<file path="src/rtl/multi_cycle_ctrl_if.sv">
// multi_cycle_ctrl_if: bundles the sequencer's datapath-facing signals.
// The master side is the sequencer (drives control lines, reads opcode and ALU flags);
// the slave side is the datapath.
// Build option MCC_PERF_CNT_EN adds the cycle_cnt / instr_cnt performance counters.
interface multi_cycle_ctrl_if #(
    parameter int OPW = 6
`ifdef MCC_PERF_CNT_EN
    , parameter int CNTW = 32
`endif
);
    logic [OPW-1:0] Opcode;
    logic           zero;
    logic           sign;
    logic           PCWre;
    logic           IRWre;
    logic           InsMemRW;
    logic           ALUSrcA;
    logic           ALUSrcB;
    logic           DBDataSrc;
    logic           RegWre;
    logic           RegDst;
    logic           ExtSel;
    logic           mRD;
    logic           mWR;
    logic [1:0]     PCSrc;
    logic [2:0]     ALUOp;
    logic           halted;
`ifdef MCC_PERF_CNT_EN
    logic [CNTW-1:0] cycle_cnt;
    logic [CNTW-1:0] instr_cnt;
`endif

    modport master (
        input  Opcode, zero, sign,
        output PCWre, IRWre, InsMemRW, ALUSrcA, ALUSrcB, DBDataSrc, RegWre, RegDst,
               ExtSel, mRD, mWR, PCSrc, ALUOp, halted
`ifdef MCC_PERF_CNT_EN
        , output cycle_cnt, instr_cnt
`endif
    );

    modport slave (
        output Opcode, zero, sign,
        input  PCWre, IRWre, InsMemRW, ALUSrcA, ALUSrcB, DBDataSrc, RegWre, RegDst,
               ExtSel, mRD, mWR, PCSrc, ALUOp, halted
`ifdef MCC_PERF_CNT_EN
        , input cycle_cnt, instr_cnt
`endif
    );
endinterface

</file>
<file path="src/rtl/multi_cycle_ctrl.sv">
// multi_cycle_ctrl: multi-cycle CPU sequencer stepping each instruction through
// IF/ID/EXE/MEM/WB and decoding the datapath control lines from the current state and opcode.
// Build option MCC_PERF_CNT_EN adds free-running cycle and retired-instruction counters.
module multi_cycle_ctrl #(
    parameter int OPW = 6
`ifdef MCC_PERF_CNT_EN
    , parameter int CNTW = 32
`endif
) (
    input  logic               clk,
    input  logic               reset,
    multi_cycle_ctrl_if.master bus
);

    // The eight working states use every 3-bit code, so HALT needs a fourth bit to stay distinct.
    typedef enum logic [3:0] {
        S_IF     = 4'b0000,
        S_ID     = 4'b0001,
        S_EXE_LS = 4'b0010,
        S_MEM    = 4'b0011,
        S_WB_LD  = 4'b0100,
        S_EXE_BR = 4'b0101,
        S_EXE_AL = 4'b0110,
        S_WB_AL  = 4'b0111,
        S_HALT   = 4'b1000
    } state_t;

    localparam logic [OPW-1:0] OP_ADD  = OPW'(6'b000000);
    localparam logic [OPW-1:0] OP_SUB  = OPW'(6'b000001);
    localparam logic [OPW-1:0] OP_ADDI = OPW'(6'b000010);
    localparam logic [OPW-1:0] OP_OR   = OPW'(6'b010000);
    localparam logic [OPW-1:0] OP_AND  = OPW'(6'b010001);
    localparam logic [OPW-1:0] OP_ORI  = OPW'(6'b010010);
    localparam logic [OPW-1:0] OP_SLL  = OPW'(6'b011000);
    localparam logic [OPW-1:0] OP_SLT  = OPW'(6'b100110);
    localparam logic [OPW-1:0] OP_SW   = OPW'(6'b110000);
    localparam logic [OPW-1:0] OP_LW   = OPW'(6'b110001);
    localparam logic [OPW-1:0] OP_BEQ  = OPW'(6'b110100);
    localparam logic [OPW-1:0] OP_BNE  = OPW'(6'b110101);
    localparam logic [OPW-1:0] OP_BLTZ = OPW'(6'b110110);
    localparam logic [OPW-1:0] OP_J    = OPW'(6'b111000);
    localparam logic [OPW-1:0] OP_HALT = OPW'(6'b111111);

    state_t     r_state;

    logic       w_isAluOp;
    logic       w_isImmAlu;
    logic       w_isMem;
    logic       w_isBranch;
    logic       w_isJump;
    logic       w_isHalt;
    logic       w_isUnknown;
    logic [2:0] w_aluOpDec;
    logic       w_takeBranch;

    logic       w_pcWre;
    logic       w_irWre;
    logic       w_insMemRw;
    logic       w_aluSrcA;
    logic       w_aluSrcB;
    logic       w_dbDataSrc;
    logic       w_regWre;
    logic       w_regDst;
    logic       w_extSel;
    logic       w_mRd;
    logic       w_mWr;
    logic [1:0] w_pcSrc;
    logic [2:0] w_aluOp;
    logic       w_halted;

    // Classify the opcode into instruction groups and pick the ALU operation it needs.
    always_comb begin
        w_isAluOp   = 1'b0;
        w_isImmAlu  = 1'b0;
        w_isMem     = 1'b0;
        w_isBranch  = 1'b0;
        w_isJump    = 1'b0;
        w_isHalt    = 1'b0;
        w_isUnknown = 1'b0;
        w_aluOpDec  = 3'b000;
        case (bus.Opcode)
            OP_ADD:                  w_isAluOp = 1'b1;
            OP_SUB:  begin w_isAluOp = 1'b1; w_aluOpDec = 3'b001; end
            OP_ADDI: begin w_isAluOp = 1'b1; w_isImmAlu = 1'b1; end
            OP_OR:   begin w_isAluOp = 1'b1; w_aluOpDec = 3'b011; end
            OP_AND:  begin w_isAluOp = 1'b1; w_aluOpDec = 3'b100; end
            OP_ORI:  begin w_isAluOp = 1'b1; w_isImmAlu = 1'b1; w_aluOpDec = 3'b011; end
            OP_SLL:  begin w_isAluOp = 1'b1; w_aluOpDec = 3'b010; end
            OP_SLT:  begin w_isAluOp = 1'b1; w_aluOpDec = 3'b101; end
            OP_SW, OP_LW:            w_isMem = 1'b1;
            OP_BEQ, OP_BNE, OP_BLTZ: w_isBranch = 1'b1;
            OP_J:                    w_isJump = 1'b1;
            OP_HALT:                 w_isHalt = 1'b1;
            default:                 w_isUnknown = 1'b1;
        endcase
    end

    assign w_takeBranch = ((bus.Opcode == OP_BEQ)  &&  bus.zero) ||
                          ((bus.Opcode == OP_BNE)  && !bus.zero) ||
                          ((bus.Opcode == OP_BLTZ) &&  bus.sign);

    // Sequence the instruction phases; reset aborts whatever is in flight and restarts at IF.
    always_ff @(posedge clk or posedge reset) begin
        if (reset) begin
            r_state <= S_IF;
        end else begin
            case (r_state)
                S_IF:     r_state <= S_ID;
                S_ID: begin
                    if (w_isAluOp)       r_state <= S_EXE_AL;
                    else if (w_isMem)    r_state <= S_EXE_LS;
                    else if (w_isBranch) r_state <= S_EXE_BR;
                    else if (w_isHalt)   r_state <= S_HALT;
                    else                 r_state <= S_IF;
                end
                S_EXE_AL: r_state <= S_WB_AL;
                S_EXE_LS: r_state <= S_MEM;
                S_MEM:    r_state <= (bus.Opcode == OP_LW) ? S_WB_LD : S_IF;
                S_WB_AL:  r_state <= S_IF;
                S_WB_LD:  r_state <= S_IF;
                S_EXE_BR: r_state <= S_IF;
                S_HALT:   r_state <= S_HALT;
                default:  r_state <= S_IF;
            endcase
        end
    end

    // Decode control lines from state and opcode; everything is held low while reset is asserted.
    always_comb begin
        w_pcWre     = 1'b0;
        w_irWre     = 1'b0;
        w_insMemRw  = 1'b0;
        w_aluSrcA   = 1'b0;
        w_aluSrcB   = 1'b0;
        w_dbDataSrc = 1'b0;
        w_regWre    = 1'b0;
        w_regDst    = 1'b0;
        w_extSel    = 1'b0;
        w_mRd       = 1'b0;
        w_mWr       = 1'b0;
        w_pcSrc     = 2'b00;
        w_aluOp     = 3'b000;
        w_halted    = 1'b0;
        if (!reset) begin
            w_extSel = (bus.Opcode != OP_ORI);
            case (r_state)
                S_IF: begin
                    w_insMemRw = 1'b1;
                    w_irWre    = 1'b1;
                end
                S_ID: begin
                    if (w_isJump) begin
                        w_pcWre = 1'b1;
                        w_pcSrc = 2'b11;
                    end else if (w_isUnknown) begin
                        w_pcWre = 1'b1;
                    end
                end
                S_EXE_AL: begin
                    w_aluOp   = w_aluOpDec;
                    w_aluSrcB = w_isImmAlu;
                    w_aluSrcA = (bus.Opcode == OP_SLL);
                end
                S_EXE_LS: begin
                    w_aluOp   = 3'b000;
                    w_aluSrcB = 1'b1;
                end
                S_EXE_BR: begin
                    w_aluOp = 3'b001;
                    w_pcWre = 1'b1;
                    w_pcSrc = w_takeBranch ? 2'b01 : 2'b00;
                end
                S_MEM: begin
                    if (bus.Opcode == OP_LW) begin
                        w_mRd = 1'b1;
                    end else begin
                        w_mWr   = 1'b1;
                        w_pcWre = 1'b1;
                    end
                end
                S_WB_AL: begin
                    w_regWre = 1'b1;
                    w_pcWre  = 1'b1;
                    w_regDst = !w_isImmAlu;
                end
                S_WB_LD: begin
                    w_regWre    = 1'b1;
                    w_dbDataSrc = 1'b1;
                    w_pcWre     = 1'b1;
                end
                S_HALT:  w_halted = 1'b1;
                default: ;
            endcase
        end
    end

    assign bus.PCWre     = w_pcWre;
    assign bus.IRWre     = w_irWre;
    assign bus.InsMemRW  = w_insMemRw;
    assign bus.ALUSrcA   = w_aluSrcA;
    assign bus.ALUSrcB   = w_aluSrcB;
    assign bus.DBDataSrc = w_dbDataSrc;
    assign bus.RegWre    = w_regWre;
    assign bus.RegDst    = w_regDst;
    assign bus.ExtSel    = w_extSel;
    assign bus.mRD       = w_mRd;
    assign bus.mWR       = w_mWr;
    assign bus.PCSrc     = w_pcSrc;
    assign bus.ALUOp     = w_aluOp;
    assign bus.halted    = w_halted;

`ifdef MCC_PERF_CNT_EN
    logic [CNTW-1:0] r_cycleCnt;
    logic [CNTW-1:0] r_instrCnt;

    // Count running cycles and retired instructions (one PC write per instruction), wrapping freely.
    always_ff @(posedge clk or posedge reset) begin
        if (reset) begin
            r_cycleCnt <= '0;
            r_instrCnt <= '0;
        end else begin
            if (r_state != S_HALT) r_cycleCnt <= r_cycleCnt + 1'b1;
            if (w_pcWre)           r_instrCnt <= r_instrCnt + 1'b1;
        end
    end

    assign bus.cycle_cnt = r_cycleCnt;
    assign bus.instr_cnt = r_instrCnt;
`endif

endmodule

</file>
<file path="src/flat_wrapper.sv">
// flat-port wrapper written by rule: the top's interface ports become plain ports
module multi_cycle_ctrl_flat 
#(
    parameter int OPW = 6

)
  (clk, reset, bus_Opcode, bus_zero, bus_sign, bus_PCWre, bus_IRWre, bus_InsMemRW, bus_ALUSrcA, bus_ALUSrcB, bus_DBDataSrc, bus_RegWre, bus_RegDst, bus_ExtSel, bus_mRD, bus_mWR, bus_PCSrc, bus_ALUOp, bus_halted);
  multi_cycle_ctrl_if #(.OPW(OPW)) bus_i ();
  input  logic clk;
  input  logic reset;
  input wire logic [$bits(bus_i.Opcode)-1:0] bus_Opcode;
  input wire logic [$bits(bus_i.zero)-1:0] bus_zero;
  input wire logic [$bits(bus_i.sign)-1:0] bus_sign;
  output wire logic [$bits(bus_i.PCWre)-1:0] bus_PCWre;
  output wire logic [$bits(bus_i.IRWre)-1:0] bus_IRWre;
  output wire logic [$bits(bus_i.InsMemRW)-1:0] bus_InsMemRW;
  output wire logic [$bits(bus_i.ALUSrcA)-1:0] bus_ALUSrcA;
  output wire logic [$bits(bus_i.ALUSrcB)-1:0] bus_ALUSrcB;
  output wire logic [$bits(bus_i.DBDataSrc)-1:0] bus_DBDataSrc;
  output wire logic [$bits(bus_i.RegWre)-1:0] bus_RegWre;
  output wire logic [$bits(bus_i.RegDst)-1:0] bus_RegDst;
  output wire logic [$bits(bus_i.ExtSel)-1:0] bus_ExtSel;
  output wire logic [$bits(bus_i.mRD)-1:0] bus_mRD;
  output wire logic [$bits(bus_i.mWR)-1:0] bus_mWR;
  output wire logic [$bits(bus_i.PCSrc)-1:0] bus_PCSrc;
  output wire logic [$bits(bus_i.ALUOp)-1:0] bus_ALUOp;
  output wire logic [$bits(bus_i.halted)-1:0] bus_halted;
  assign bus_i.Opcode = bus_Opcode;
  assign bus_i.zero = bus_zero;
  assign bus_i.sign = bus_sign;
  assign bus_PCWre = bus_i.PCWre;
  assign bus_IRWre = bus_i.IRWre;
  assign bus_InsMemRW = bus_i.InsMemRW;
  assign bus_ALUSrcA = bus_i.ALUSrcA;
  assign bus_ALUSrcB = bus_i.ALUSrcB;
  assign bus_DBDataSrc = bus_i.DBDataSrc;
  assign bus_RegWre = bus_i.RegWre;
  assign bus_RegDst = bus_i.RegDst;
  assign bus_ExtSel = bus_i.ExtSel;
  assign bus_mRD = bus_i.mRD;
  assign bus_mWR = bus_i.mWR;
  assign bus_PCSrc = bus_i.PCSrc;
  assign bus_ALUOp = bus_i.ALUOp;
  assign bus_halted = bus_i.halted;
  multi_cycle_ctrl #(.OPW(OPW)) u_core (.clk(clk), .reset(reset), .bus(bus_i));
endmodule
</file>
<file path="config.mk">
export PLATFORM = asap7
export DESIGN_NAME = multi_cycle_ctrl_flat
export DESIGN_NICKNAME = d
export VERILOG_FILES = /design/src/rtl/multi_cycle_ctrl_if.sv /design/src/rtl/multi_cycle_ctrl.sv /design/src/flat_wrapper.sv
export SDC_FILE = /design/constraint.sdc
export NUM_CORES = 1
export LEC_CHECK = 0
export BUFFER_PORTS_ARGS = -buffer_cell BUFx2_ASAP7_75t_R
export CORE_MARGIN = 2
export CORE_UTILIZATION = 55
export CORNER = TC
export CTS_BUF_LIST = BUFx4_ASAP7_75t_R BUFx8_ASAP7_75t_R
export DETAILED_ROUTE_END_ITERATION = 8
export HOLD_SLACK_MARGIN = 2.0
export MAX_ROUTING_LAYER = M5
export PLACE_DENSITY_LB_ADDON = 0.3
export REMOVE_ABC_BUFFERS = 1
export SYNTH_ARGS = -nofsm -noshare
export SYNTH_HDL_FRONTEND = slang
export SYNTH_SLANG_ARGS = --single-unit
export TNS_END_PERCENT = 50
</file>
<file path="constraint.sdc">
# times in ps, capacitances in fF
create_clock -name clk -period 340 [get_ports clk]
set_input_delay 68 -clock clk [delete_from_list [all_inputs] [get_ports clk]]
set_output_delay 68 -clock clk [all_outputs]
set_load 0.5 [all_outputs]
</file>
### Word-level counts from Yosys, hierarchy flattened

Cells that the tools add are included.

| cells by class | value |
|---|---|
| multiplexer cells | 44 |
| reductions and logical operators | 17 |
| equal/unequal tests | 23 |

Operator list:

| kind | number |
|---|---|
| == test 6 bit (second input constant) | 8 |
| 2-to-1 mux 1 bit | 30 |
| == test 6 x 5 -> 1 bit (second input constant) | 4 |
| one-hot mux 4 bit (6 select lines) | 1 |
| == test 4 x 3 -> 1 bit (second input constant) | 4 |
| 2-to-1 mux 4 bit | 4 |
| one-hot mux 3 bit (5 select lines) | 1 |
| OR reduction 15 bit | 1 |
| == test 4 x 2 -> 1 bit (second input constant) | 2 |
| OR reduction 2 bit | 4 |
| OR reduction 8 bit | 1 |
| == test 6 x 1 -> 1 bit (second input constant) | 1 |
| == test 6 x 2 -> 1 bit (second input constant) | 1 |
| zero test 6 bit | 1 |
| 2-to-1 mux 3 bit | 2 |
| != test 6 x 5 -> 1 bit (second input constant) | 1 |
| one-hot mux 3 bit (2 select lines) | 1 |
| OR reduction 3 bit | 2 |
| == test 4 x 1 -> 1 bit (second input constant) | 1 |
| == test 4 bit (second input constant) | 1 |
| zero test 4 bit | 1 |
| 2-to-1 mux 2 bit | 2 |
| one-hot mux 2 bit (2 select lines) | 1 |
| logical AND 1 bit | 3 |
| other kinds (4) | 6 |

| word-level totals | value |
|---|---|
| bits in registers | 4 |
| input bits | 10 |

### Longest topological paths before layout

Gate-level depths: netlist of the first run.

| depth | value |
|---|---|
| depth in word-level cells | 7 |
| gate-level depth with buffers | 6 |

### Least setup slack after synthesis of the first run

OpenSTA, ideal clock, no wires.

| timing path | value |
|---|---|
| kind | input port to output port |
| from | input port bus_Opcode[4] |
| to | output port bus_PCSrc[0] |
| stages | 6 |
| required time | 272.0 ps |
| slack | 78.0 ps |
| path buffers | 1 |
| arrival | 194.0 ps |
| path through | BUFx6f INVx3 OR4x1 NOR2x1 AND3x1 AO21x2 |

| on the way | value |
|---|---|
| longest elaborated chain between the ends | 7 |
| elaborated cells on any way between the ends | 14 |

Ends and longest elaborated chain:

| element | RTL line | source |
|---|---|---|
| start, declared | flat_wrapper.sv:11 | `input wire logic [$bits(bus_i.Opcode)-1:0] bus_Opcode;` |
| == test 6 bit (on tied branches) | multi_cycle_ctrl.sv:98, multi_cycle_ctrl.sv:99 |  |
| logical AND 1 bit (on tied branches) | multi_cycle_ctrl.sv:98, multi_cycle_ctrl.sv:99 |  |
| logical OR 1 bit | multi_cycle_ctrl.sv:98 | `assign w_takeBranch = ((bus.Opcode == OP_BEQ) && bus.zero) \|\|` |
| logical OR 1 bit | multi_cycle_ctrl.sv:99 | `((bus.Opcode == OP_BNE) && !bus.zero) \|\|` |
| 2-to-1 mux 1 bit | multi_cycle_ctrl.sv:171 | `w_pcSrc = w_takeBranch ? 2'b01 : 2'b00;` |
| one-hot mux 2 bit (2 select lines) * | multi_cycle_ctrl.sv:146 | `case (r_state)` |
| 2-to-1 mux 2 bit * | multi_cycle_ctrl.sv:144 | `if (!reset) begin` |
| end, declared | flat_wrapper.sv:25 | `output wire logic [$bits(bus_i.PCSrc)-1:0] bus_PCSrc;` |

Every way passes the cells marked *; elsewhere a longest branch is shown, timed or not.

### Worst setup path in the final report of the first run

| timing path | value |
|---|---|
| from | register u_core.r_state[1] |
| to | output port bus_PCWre |

| on the way | value |
|---|---|
| longest elaborated chain between the ends | 4 |
| elaborated cells on any way between the ends | 8 |

Ends and longest elaborated chain:

| element | RTL line | source |
|---|---|---|
| start, declared | multi_cycle_ctrl.sv:44 | `state_t r_state;` |
| start signal, assigned | multi_cycle_ctrl.sv:118 | `S_MEM: r_state <= (bus.Opcode == OP_LW) ? S_WB_LD : S_IF;` |
| == test 4 x 3 -> 1 bit | multi_cycle_ctrl.sv:146 |  |
| OR reduction 3 bit (no line) | n/a |  |
| one-hot mux 1 bit (3 select lines) * | multi_cycle_ctrl.sv:146 |  |
| 2-to-1 mux 1 bit * | multi_cycle_ctrl.sv:144 |  |
| end, declared | flat_wrapper.sv:14 | `output wire logic [$bits(bus_i.PCWre)-1:0] bus_PCWre;` |

Marked as above.

==> qor.yml, run 1 <==
synth_seq_area_share_pct: 16.2
wl_per_cell_um: 1.80
path_class: "flip-flop to output port"
synth-adder-area-share_pct: 0
grt_pass1_vias: 885
dp_hpwl_um: 210
cts_resized: 0
die_area_um2: 66.0
outcome: "finished, final reports clean"
clk_pin_slew_worst_paths_ps: 10
grt_start_max_net_pins: 11
yosys.cell_types.count: 28
routabilityCongestion: 0.567
yosys.area_share.simple_pct: 42.7
cts-buffers-inserted: 3
cts_max_level: 1
cts_setup_buffers: 0
drt_pass1_iterations: 3
ir_drop_mv: 2.85
diodes: 0
finalCriticalPeriod_ps: 335
timing.final.max_slew_violations: 0
dr_wl_m4_um: 28
route.detailed.drc: 0
portBuffers: 26
synth-xor-area-share_pct: 1.71
synth-warning-count: 1
required_ps: 272
fin_nets: 127
via_per_inst: 6.63
wl_m3_um: 116
syn-cell-area_um2: 9.36
grt_pass1_wl_um: 423
hold_ws_ps: 32.8
reg_top3: "u_core.r_state: 4 flops"
dr_total_vias: 948
avgSynthCellArea_um2: 0.109
worst_pin_slew_ps: 65.1
finalSetupTns_ps: 0
arrival_ps: 267
clockBufferDepth: 2
period_share_pct: 98.4
routed_wl_um: 258
drt_iter0_markers: 46
grtUsageTotal_pct: 6.24
timing.critical_path.from_type: "flip-flop"
final_cells: 143
wl_m2_um: 95
synth_compound_area_share_pct: 23.7
pin_count: 27
layout-drive-gt1-share_pct: 52.2
largest_register_ffs: 4
mostFrequentLayoutCells: "BUFx2 (26), AND3x1 (11), INVx1 (8)"
core-area_um2: 15.3
die_y_um: 8.13
ff2ff_setup_slack_ps: 151
multi_input_area_um2: 6.37
rows: 14
endpoint_kind: "output port"
min_path_type: "input pin to asynchronous set/reset pin"
top_layer_used: "M5"
cts.sinks: 4
postRouteAntennaNets: 0
rsz0062_at_grt: "no"
cts_hold_buf: 0
final-seq-area_um2: 1.52
n_fill_cell: 93
grt_overflow: 0
power_density_nw_per_um2: 8750
max_freq_ghz: 2.99
synth_seq_cells: 4
syn2layout_area_growth_pct: 29.3
p_leak_uw: 0.0107
final-hold-violation-count: 0
root_buffer: "BUFx4"
dp_cells: 139
slew_headroom_pct: 79.7
die_w_um: 8.13
cp_max_fo: 8
synth_cells: 86
final_common_cell: "BUFx2"
cts_tree: "built"
largest_register: "u_core.r_state"
worstSkewPairLatency_ps: 44
drv_cap: 0
initial_core_util_pct: 61.1
fin_util_pct: 79.0
setup_viol_count_final: 0
finClkSkew_ps: 0.670
synth_comb_area_leader: "simple AND/OR/NAND/NOR gates"
-- report_power, final --
group / internal (uW) / switching (uW) / total [uW]
registers: 16.1 / 5.18 / 21.3
logic: 31.0 / 32.6 / 63.6
clock network: 15.6 / 5.41 / 21.0
total: 62.7 / 43.2 / 106
-- per-stage QoR --
stage	instance area [um2]	power [uW]	setup WS, ps
2_1_floorplan	8.82	62.5	71.0
3_3_place_gp	11.7	81.6	37.4
3_5_place_dp	11.7	82.4	34.8
4_1_cts	12.0	104	6.16
5_1_grt	12.1	110	0.995
6_report	12.1	106	5.40
-- critical path, cell delays in order, from the launching register on --
cell and delay [ps]:
DFFASRHQNx1 81, AND4x2 56, INVx1 11, OR4x1 38
OAI22x1 15, BUFx2 21
-- synth_stat cells (all sizes together) --
master	n	area share [%]
AND2	5	4.7
AND3	11	10
AND4	10	12
AND5	4	6.9
AO21	7	6.7
AO32	4	5.1
AOI21	1	1.2
BUF	6	7.2
DFFASRHQN	4	16
INV	14	8.1
NOR2	4	4.4
OA21	6	6.5
OA211	2	2.5
OAI22	1	1.6
OR3	3	2.8
OR4	2	2.2
TIEHI	1	0.47
XOR2	1	1.7
-- per-layer routing --
layer  up-vias  track usage, %
M1         373               -
M2         487            10.4
M3          75            8.67
M4          13            1.54
M5           0            2.86
M6           0               -
M7           -               -
-- area by class of cell --
| class | instances | area share [%] |
|---|---|---|
| Timing Repair Buffer | 29 | 17.8 |
| Sequential cell | 4 | 12.5 |
| Tap cell | 28 | 6.75 |
| Multi-Input combinational cell | 61 | 52.7 |
| Inverter | 14 | 6.27 |
| Clock buffer | 3 | 2.53 |
| Tie cell | 4 | 1.45 |
-- worst paths after layout --
check | to | from | cells past startpoint
min | u_core.r_state[3] | reset | 2
max in group asynchronous | u_core.r_state[2] | reset | 2
min reg2reg | u_core.r_state[1] | u_core.r_state[3] | 1
max reg2reg | u_core.r_state[2] | u_core.r_state[1] | 2
max | bus_PCWre | u_core.r_state[1] | 5
min in group clk | u_core.r_state[3] | bus_Opcode[3] | 3
-- cells by family (layout without fill, tap and decap cells) --
group	count (synthesis)	count (layout)
and+or+nand+nor	39	39
AOI/OAI and AO/OA	21	21
buffers and inverters	20	46
DFF	4	4
other	1	4
xor gates and xnor gates	1	1
(Power assumes the default switching activity.)
==> run 2, diff against run 1 <==
Settings changed: SETUP_SLACK_MARGIN set to 40.0.
==> run 2 against run 1 <==
  * Final area rose by 10%
  * Core utilization rose by 8.1 points
  * Flip-flop and latch count did not move
  * Cell count rose by 5.6%
  * Register-to-register slack barely moved
  * Clock power rose by 2%
  * Sequential share of layout area fell by 1.2 points
  * Wire length rose by 12%
  * Setup slack improved by 19 ps
  * Non-clock buffer count rose by 8
  * Via count rose by 12%
  * Critical endpoint unchanged
  * Largest power group unchanged
  * Highest routed layer unchanged
==> qor.yml, run 2 (synthesized netlist as in run 1, its figures left out) <==
outcome: "finished, final reports clean"
slew_headroom_pct: 86.5  # +6.8 points
seqPwrFrac_pct: 15.7  # -4.4 points
die_w_um: 8.13  # unchanged
finClkSkew_ps: 0.800  # +0.130 ps
drv_cap: 0  # unchanged
period_share_pct: 92.9  # -5.5 points
finalCriticalPeriod_ps: 316  # -18.9 ps
timing.final.max_slew_violations: 0  # unchanged
max_freq_ghz: 3.17  # +6.0%
routed_wl_um: 290  # +12%
routabilityCongestion: 0.567  # unchanged
clk_pin_slew_worst_paths_ps: 10  # about the same
portBuffers: 26  # unchanged
grt_pass1_vias: 916  # +3.5%
diodes: 0  # unchanged
reg_top3: "u_core.r_state: 4 flops"
worstSkewPairLatency_ps: 44  # about the same
syn2layout_area_growth_pct: 42.5
place_area_um2: 11.7  # unchanged
multi_input_area_um2: 6.72  # +5.5%
cts.sinks: 4  # unchanged
wl_m3_um: 131  # +13%
rsz0062_at_grt: "yes"
drt_iter0_markers: 55  # +20%
power_density_nw_per_um2: 9330  # +6.6%
final_common_cell: "BUFx2"
setup_viol_count_final: 0  # unchanged
cts-buffers-inserted: 3  # unchanged
clockBufferDepth: 2  # unchanged
finalSetupTns_ps: 0  # unchanged
grt_pass1_wl_um: 450  # +6.4%
final_cell_area_um2: 13.3  # +10%
rows: 14  # unchanged
timing.critical_path.from_type: "flip-flop"
largest_register_ffs: 4  # unchanged
dp_cells: 139  # unchanged
dr_wl_m4_um: 40  # +43%
drt_pass1_iterations: 3  # unchanged
ir_drop_mv: 2.93  # +2.8%
cts_tree: "built"
power_frac_clock_pct: 17.2  # -2.7 points
postRouteAntennaNets: 0  # unchanged
final-seq-area_um2: 1.52  # unchanged
final_cells: 151  # +5.6%
die_area_um2: 66.0  # unchanged
grt_start_max_net_pins: 11  # unchanged
cts_max_level: 1  # unchanged
final-hold-violation-count: 0  # unchanged
dp_hpwl_um: 210  # unchanged
cp_max_fo: 3  # -5
switching_share_pct: 38.7  # -2.0 points
dr_total_vias: 1062  # +12%
intPower_uw: 76.2  # +22%
wl_m2_um: 97  # +2.1%
n_fill_cell: 64  # -31%
pin_count: 27  # unchanged
p_sw_uw: 48.2  # +12%
route.detailed.drc: 0  # unchanged
min_path_type: "input pin to asynchronous set/reset pin"
worst_pin_slew_ps: 43.2  # -21.9 ps
path_class: "flip-flop to output port"
initial_core_util_pct: 61.1  # unchanged
endpoint_kind: "output port"
combPwrFrac_pct: 67.1  # +7.1 points
mostFrequentLayoutCells: "BUFx2 (19), BUFx3 (17), AND3x1 (10)"
layout-drive-gt1-share_pct: 58.5  # +6.4 points
fin_nets: 135  # +6.3%
die_y_um: 8.13  # unchanged
root_buffer: "BUFx4"
p_leak_uw: 0.0128  # +20%
wl_per_cell_um: 1.92  # +6.4%
via_per_inst: 7.03  # +6.1%
required_ps: 272  # about the same
arrival_ps: 248  # -19 ps
core-area_um2: 15.3  # unchanged
grt_overflow: 0  # unchanged
grtUsageTotal_pct: 6.58  # +0.34 points
largest_register: "u_core.r_state"
## run 2: cell count changes in the layout (fill, tap and decap cells not counted), moves of 2 or more
cell	change
INVx1	-2
INVx2	+2
BUFx3	+14
BUFx2	-7
## run 2: worst paths after layout
path | from | endpoint | slack (ps) | depth (start not counted)
max reg2reg | u_core.r_state[0] | u_core.r_state[2] | 150 | 4
min in group clk | bus_Opcode[3] | u_core.r_state[3] | 73 | 3
min | reset | u_core.r_state[3] | 33 | 2
max in group asynchronous | reset | u_core.r_state[2] | 294 | 2
min reg2reg | u_core.r_state[2] | u_core.r_state[3] | 103 | 2
max | u_core.r_state[0] | bus_PCWre | 24 | 6
## run 2: metrics by stage
stage | total power, uW | util [%] | setup slack [ps] | hold slack, ps
floorplan | 62.5 | - | 71.0 | 54.8
global placement | 81.6 | 76.5 | 37.4 | 77.6
detailed placement | 82.4 | 76.5 | 34.8 | 78.5
CTS | 117 | 83.8 | 20.9 | 32.9
global route | 129 | 87.1 | 20.7 | 33.6
finish | 124 | 87.1 | 24.3 | 33.1
## run 2: worst max-delay path: stages (launching register included)
cell         delay (ps)
DFFASRHQNx1          66
INVx2                15
AND4x2               42
INVx1                10
OR4x1                35
OAI22x1              15
BUFx3                20
## run 2: per-layer routing
| metal | part of all wire, % | GRT usage, % |
|---|---|---|
| M7 | 0 | - |
| M5 | 6.9 | 2.80 |
| M6 | 0 | - |
| M2 | 33 | 11.2 |
| M3 | 45 | 9.17 |
| M4 | 14 | 1.54 |
## run 2: area by class of cell
type | instances | area share (%)
multi-input combinational | 61 | 50.4
inverter | 14 | 5.90
tie | 4 | 1.31
timing repair buffer | 37 | 22.6
clock buffer | 3 | 2.30
sequential | 4 | 11.4
tap | 28 | 6.12
## run 2: what timing repair did
item | CTS | global route
hold buffers | 0 | 0
resized for setup | 7 | 6
gates cloned | 0 | 0
setup buffers | 6 | 3
endpoints found under the setup margin | 8 | 13
pin swaps | 3 | 0
endpoints found under the hold margin | 0 | 0
## run 2: power by group through the flow
stage | Sequential (uW) | Combinational (uW) | Clock, uW
detailed placement | 21.5 | 60.9 | 0
global route | 19.7 | 86.6 | 22.6
floorplan | 24.4 | 38.1 | 0
finish | 19.6 | 83.5 | 21.4
CTS | 19.5 | 76.5 | 21.3
global placement | 21.2 | 60.4 | 0
==> run 3, diff against run 2 <==
--- a/config.mk
+++ b/config.mk
@@ -12,2 +12,3 @@
 export CTS_BUF_LIST = BUFx4_ASAP7_75t_R BUFx8_ASAP7_75t_R
+export CTS_CLUSTER_DIAMETER = 10
 export DETAILED_ROUTE_END_ITERATION = 8
==> constraint.sdc (replaced) <==
# times in ps, capacitances in fF
create_clock -name clk -period 340 [get_ports clk]
set_input_delay 102 -clock clk [delete_from_list [all_inputs] [get_ports clk]]
set_output_delay 102 -clock clk [all_outputs]
set_load 0.5 [all_outputs]
==> run 3 against run 2 <==
  * The run now fails in 4_1_cts
  * Synthesized cell count unchanged
  * Synthesized area unchanged
==> qor.yml, run 3 <==
clockBufferDepth: 2  # unchanged
outcome.stop_stage: "4_1_cts"
cts_resized: 47  # +40
synth_seq_area_share_pct: 16.2  # unchanged
rows: 14  # unchanged
yosys.cell_types.count: 28  # unchanged
synth_cells: 86  # unchanged
pin_count: 27  # unchanged
cts_max_level: 1  # unchanged
cts_hold_buf: 0  # unchanged
die_w_um: 8.13  # unchanged
dp_hpwl_um: 226  # +7.5%
root_buffer: "BUFx4"
synth.most_common_cell: "AND3x1"
synth_top_area_share_pct: 16.2  # unchanged
avgSynthCellArea_um2: 0.109  # unchanged
initial_core_util_pct: 61.1  # unchanged
synthFlopType: "DFFASRHQNx1"
routabilityCongestion: 0.594  # +4.7%
die_y_um: 8.13  # unchanged
portBuffers: 26  # unchanged
outcome: "aborted with a tool error"
synth_seq_cells: 4  # unchanged
async_reset_ff_share_pct: 100  # unchanged
cts_setup_buffers: 6  # unchanged
synthTopCellsByCount: "AND3x1 (11), INVx1 (8), AND4x1 (6), AO21x1 (6), OA21x2 (6)"
synth_largest_area_cell: "DFFASRHQNx1"
tool.error: "[ERROR DPL-0038] Utilization greater than 100%, impossible to legalize"
syn-cell-area_um2: 9.36  # unchanged
cts-buffers-inserted: 3  # unchanged
cts.sinks: 4  # unchanged
synth-warning-count: 1  # unchanged
yosys-top-cells-area: "DFFASRHQNx1 (16%), AND3x1 (10%), AND4x1 (6.5%)"
-- run 3: through the flow --
step	area, um2	utilization [%]	TNS, ps	worst slack, ps	instances
after floorplan	8.82	-	0	22.5	83
after detailed placement	13.3	87.1	-134	-23.0	157
after global placement	13.3	87.1	-117	-21.9	157
-- run 3: cell families after synthesis --
kind of cell | Yosys count | synth area share (%)
xor gates and xnor gates | 1 | 1.71
AOI/OAI and AO/OA | 21 | 23.7
other | 1 | 0.467
DFF | 4 | 16.2
buffers and inverters | 20 | 15.3
and+or+nand+nor | 39 | 42.7
==> run 4, diff against run 3 <==
Settings changed: CORE_AREA set to 2 2 10.1 10.3, CORE_MARGIN 2 to not set, CORE_UTILIZATION 55 to not set, CTS_BUF_LIST BUFx4_ASAP7_75t_R BUFx8_ASAP7_75t_R to not set, CTS_CLUSTER_DIAMETER 10 to not set, DIE_AREA set to 0 0 12.1 12.3, HOLD_SLACK_MARGIN 2.0 to not set, MAX_ROUTING_LAYER M5 to not set, PLACE_DENSITY_LB_ADDON 0.3 to 0.15, SETUP_SLACK_MARGIN 40.0 to not set.
==> run 4 against run 3 <==
  * The flow now finishes, with violations (negative setup slack)
==> qor.yml, run 4 (synthesized netlist as in run 1, its figures left out) <==
outcome: "finished with violations"
violations: "negative setup slack"
timing.critical_path.from_type: "input pin"
mostFrequentLayoutCells: "BUFx3 (31), BUFx2 (18), AND3x1 (10)"
routed_wl_um: 321
arrival_ps: 244
dp_cells: 191  # +22%
grt_overflow: 0
endpoint_kind: "output port"
clockBufferDepth: 2  # unchanged
die_w_um: 12.1  # +49%
worst_slack_ps: -5.84
wl_per_cell_um: 1.60
slew_headroom_pct: 86.4
fin_nets: 153
r2r-start: "u_core.r_state[0]"
route.detailed.drc: 0
largest_register: "u_core.r_state"
rsz0062_at_grt: "yes"
path_class: "input pin to output port"
dr_total_vias: 1038
reg_top3: "u_core.r_state: 4 flops"
timing.final.max_slew_violations: 0
root_buffer: "BUFx2"
syn2layout_area_growth_pct: 83.8
power_density_nw_per_um2: 6970
finalCriticalPeriod_ps: 346
grt_pass1_vias: 1020
routabilityCongestion: 0.523  # -12%
max_freq_ghz: 2.89
r2r-end: "u_core.r_state[2]"
cts_max_level: 1  # unchanged
rows: 30  # +16
place_area_um2: 14.4  # +7.9%
finalSetupTns_ps: -13.5
cts_tree: "built"
period_share_pct: 102
dp_hpwl_um: 277  # +23%
setup_viol_count_final: 4
wl_m2_um: 137
postRouteAntennaNets: 0
ir_drop_mv: 1.09
dr_wl_m4_um: 23
cp_max_fo: 8
initial_core_util_pct: 14.4  # -47 points
die_area_um2: 149
power.total_uw: 120
ff2ff_setup_slack_ps: 152
pin_count: 27  # unchanged
dp_slack_ps: -27.2  # -4.19 ps
die_y_um: 12.3  # +51%
p_leak_uw: 0.0171
clk_pin_slew_worst_paths_ps: 9
wl_m3_um: 145
drt_iter0_markers: 10
grt_pass1_wl_um: 505
min_path_type: "input pin to asynchronous set/reset pin"
drv_cap: 0
drt_pass1_iterations: 2
final_cells: 201
cts_hold_buf: 0  # unchanged
cts-buffers-inserted: 3  # unchanged
finClkSkew_ps: 1.28
cts.sinks: 4  # unchanged
worstSkewPairLatency_ps: 34
final_common_cell: "BUFx3"
reg2reg_depth: 4
worst_pin_slew_ps: 43.6
grt_start_max_net_pins: 9
grtUsageTotal_pct: 2.62
required_ps: 238
final_cell_area_um2: 17.2
via_per_inst: 5.16
portBuffers: 26  # unchanged
layout-drive-gt1-share_pct: 63.8
core-area_um2: 65.2
diodes: 0
final-hold-violation-count: 0
largest_register_ffs: 4
-- run 4: metrics by stage --
stage	hold WS, ps	utilization [%]
global route	89.9	26.4
finish	89.2	26.4
detailed placement	95.9	22.1
global placement	97.5	22.1
CTS	88.9	26.1
floorplan	87.7	-
-- run 4: final cells by class --
| type | instances | area, um2 |
|---|---|---|
| fill | 334 | 48.0 |
| multi-input combinational | 61 | 6.66 |
| timing repair buffer | 55 | 5.90 |
| tap | 60 | 1.75 |
| sequential | 4 | 1.52 |
| inverter | 14 | 0.977 |
| clock buffer | 3 | 0.219 |
| tie | 4 | 0.175 |
-- run 4: per-layer routing --
metal / global-route usage [%] / part of all wire, %
M7: 0 / 0
M6: 0 / 0
M4: 1.14 / 7.2
M5: 1.07 / 4.0
M2: 5.70 / 43
M3: 4.85 / 45
-- run 4: worst max path at each step --
stage / endpoint / from / slack, ps
after CTS: bus_PCSrc[0] / bus_Opcode[4] / -6
after floorplan: bus_ALUOp[0] / reset / 23
after global placement: bus_PCWre / bus_Opcode[4] / -28
final: bus_PCWre / bus_Opcode[1] / -6
after detailed placement: bus_PCWre / bus_Opcode[4] / -27
after global routing: bus_PCSrc[0] / bus_Opcode[2] / -12
-- run 4: timing repair --
action / CTS / global route
pin swaps: 18 / 4
resized for setup: 49 / 0
setup buffers: 5 / 2
setup endpoints to repair: 12 / 7
-- run 4: critical path: stages --
cell and delay, ps:
BUFx12f 14, INVx8 8, OA21x2 23, OA21x2 25
OR3x1 34, OAI22x1 16, BUFx3 20
-- run 4: power by group --
| part | leakage (uW) | switching (uW) | total, uW | internal [uW] |
|---|---|---|---|---|
| clock network | 0.000205 | 5.08 | 13.9 | 8.84 |
| registers | 0.000617 | 3.76 | 19.9 | 16.1 |
| logic | 0.0163 | 37.8 | 86.2 | 48.3 |
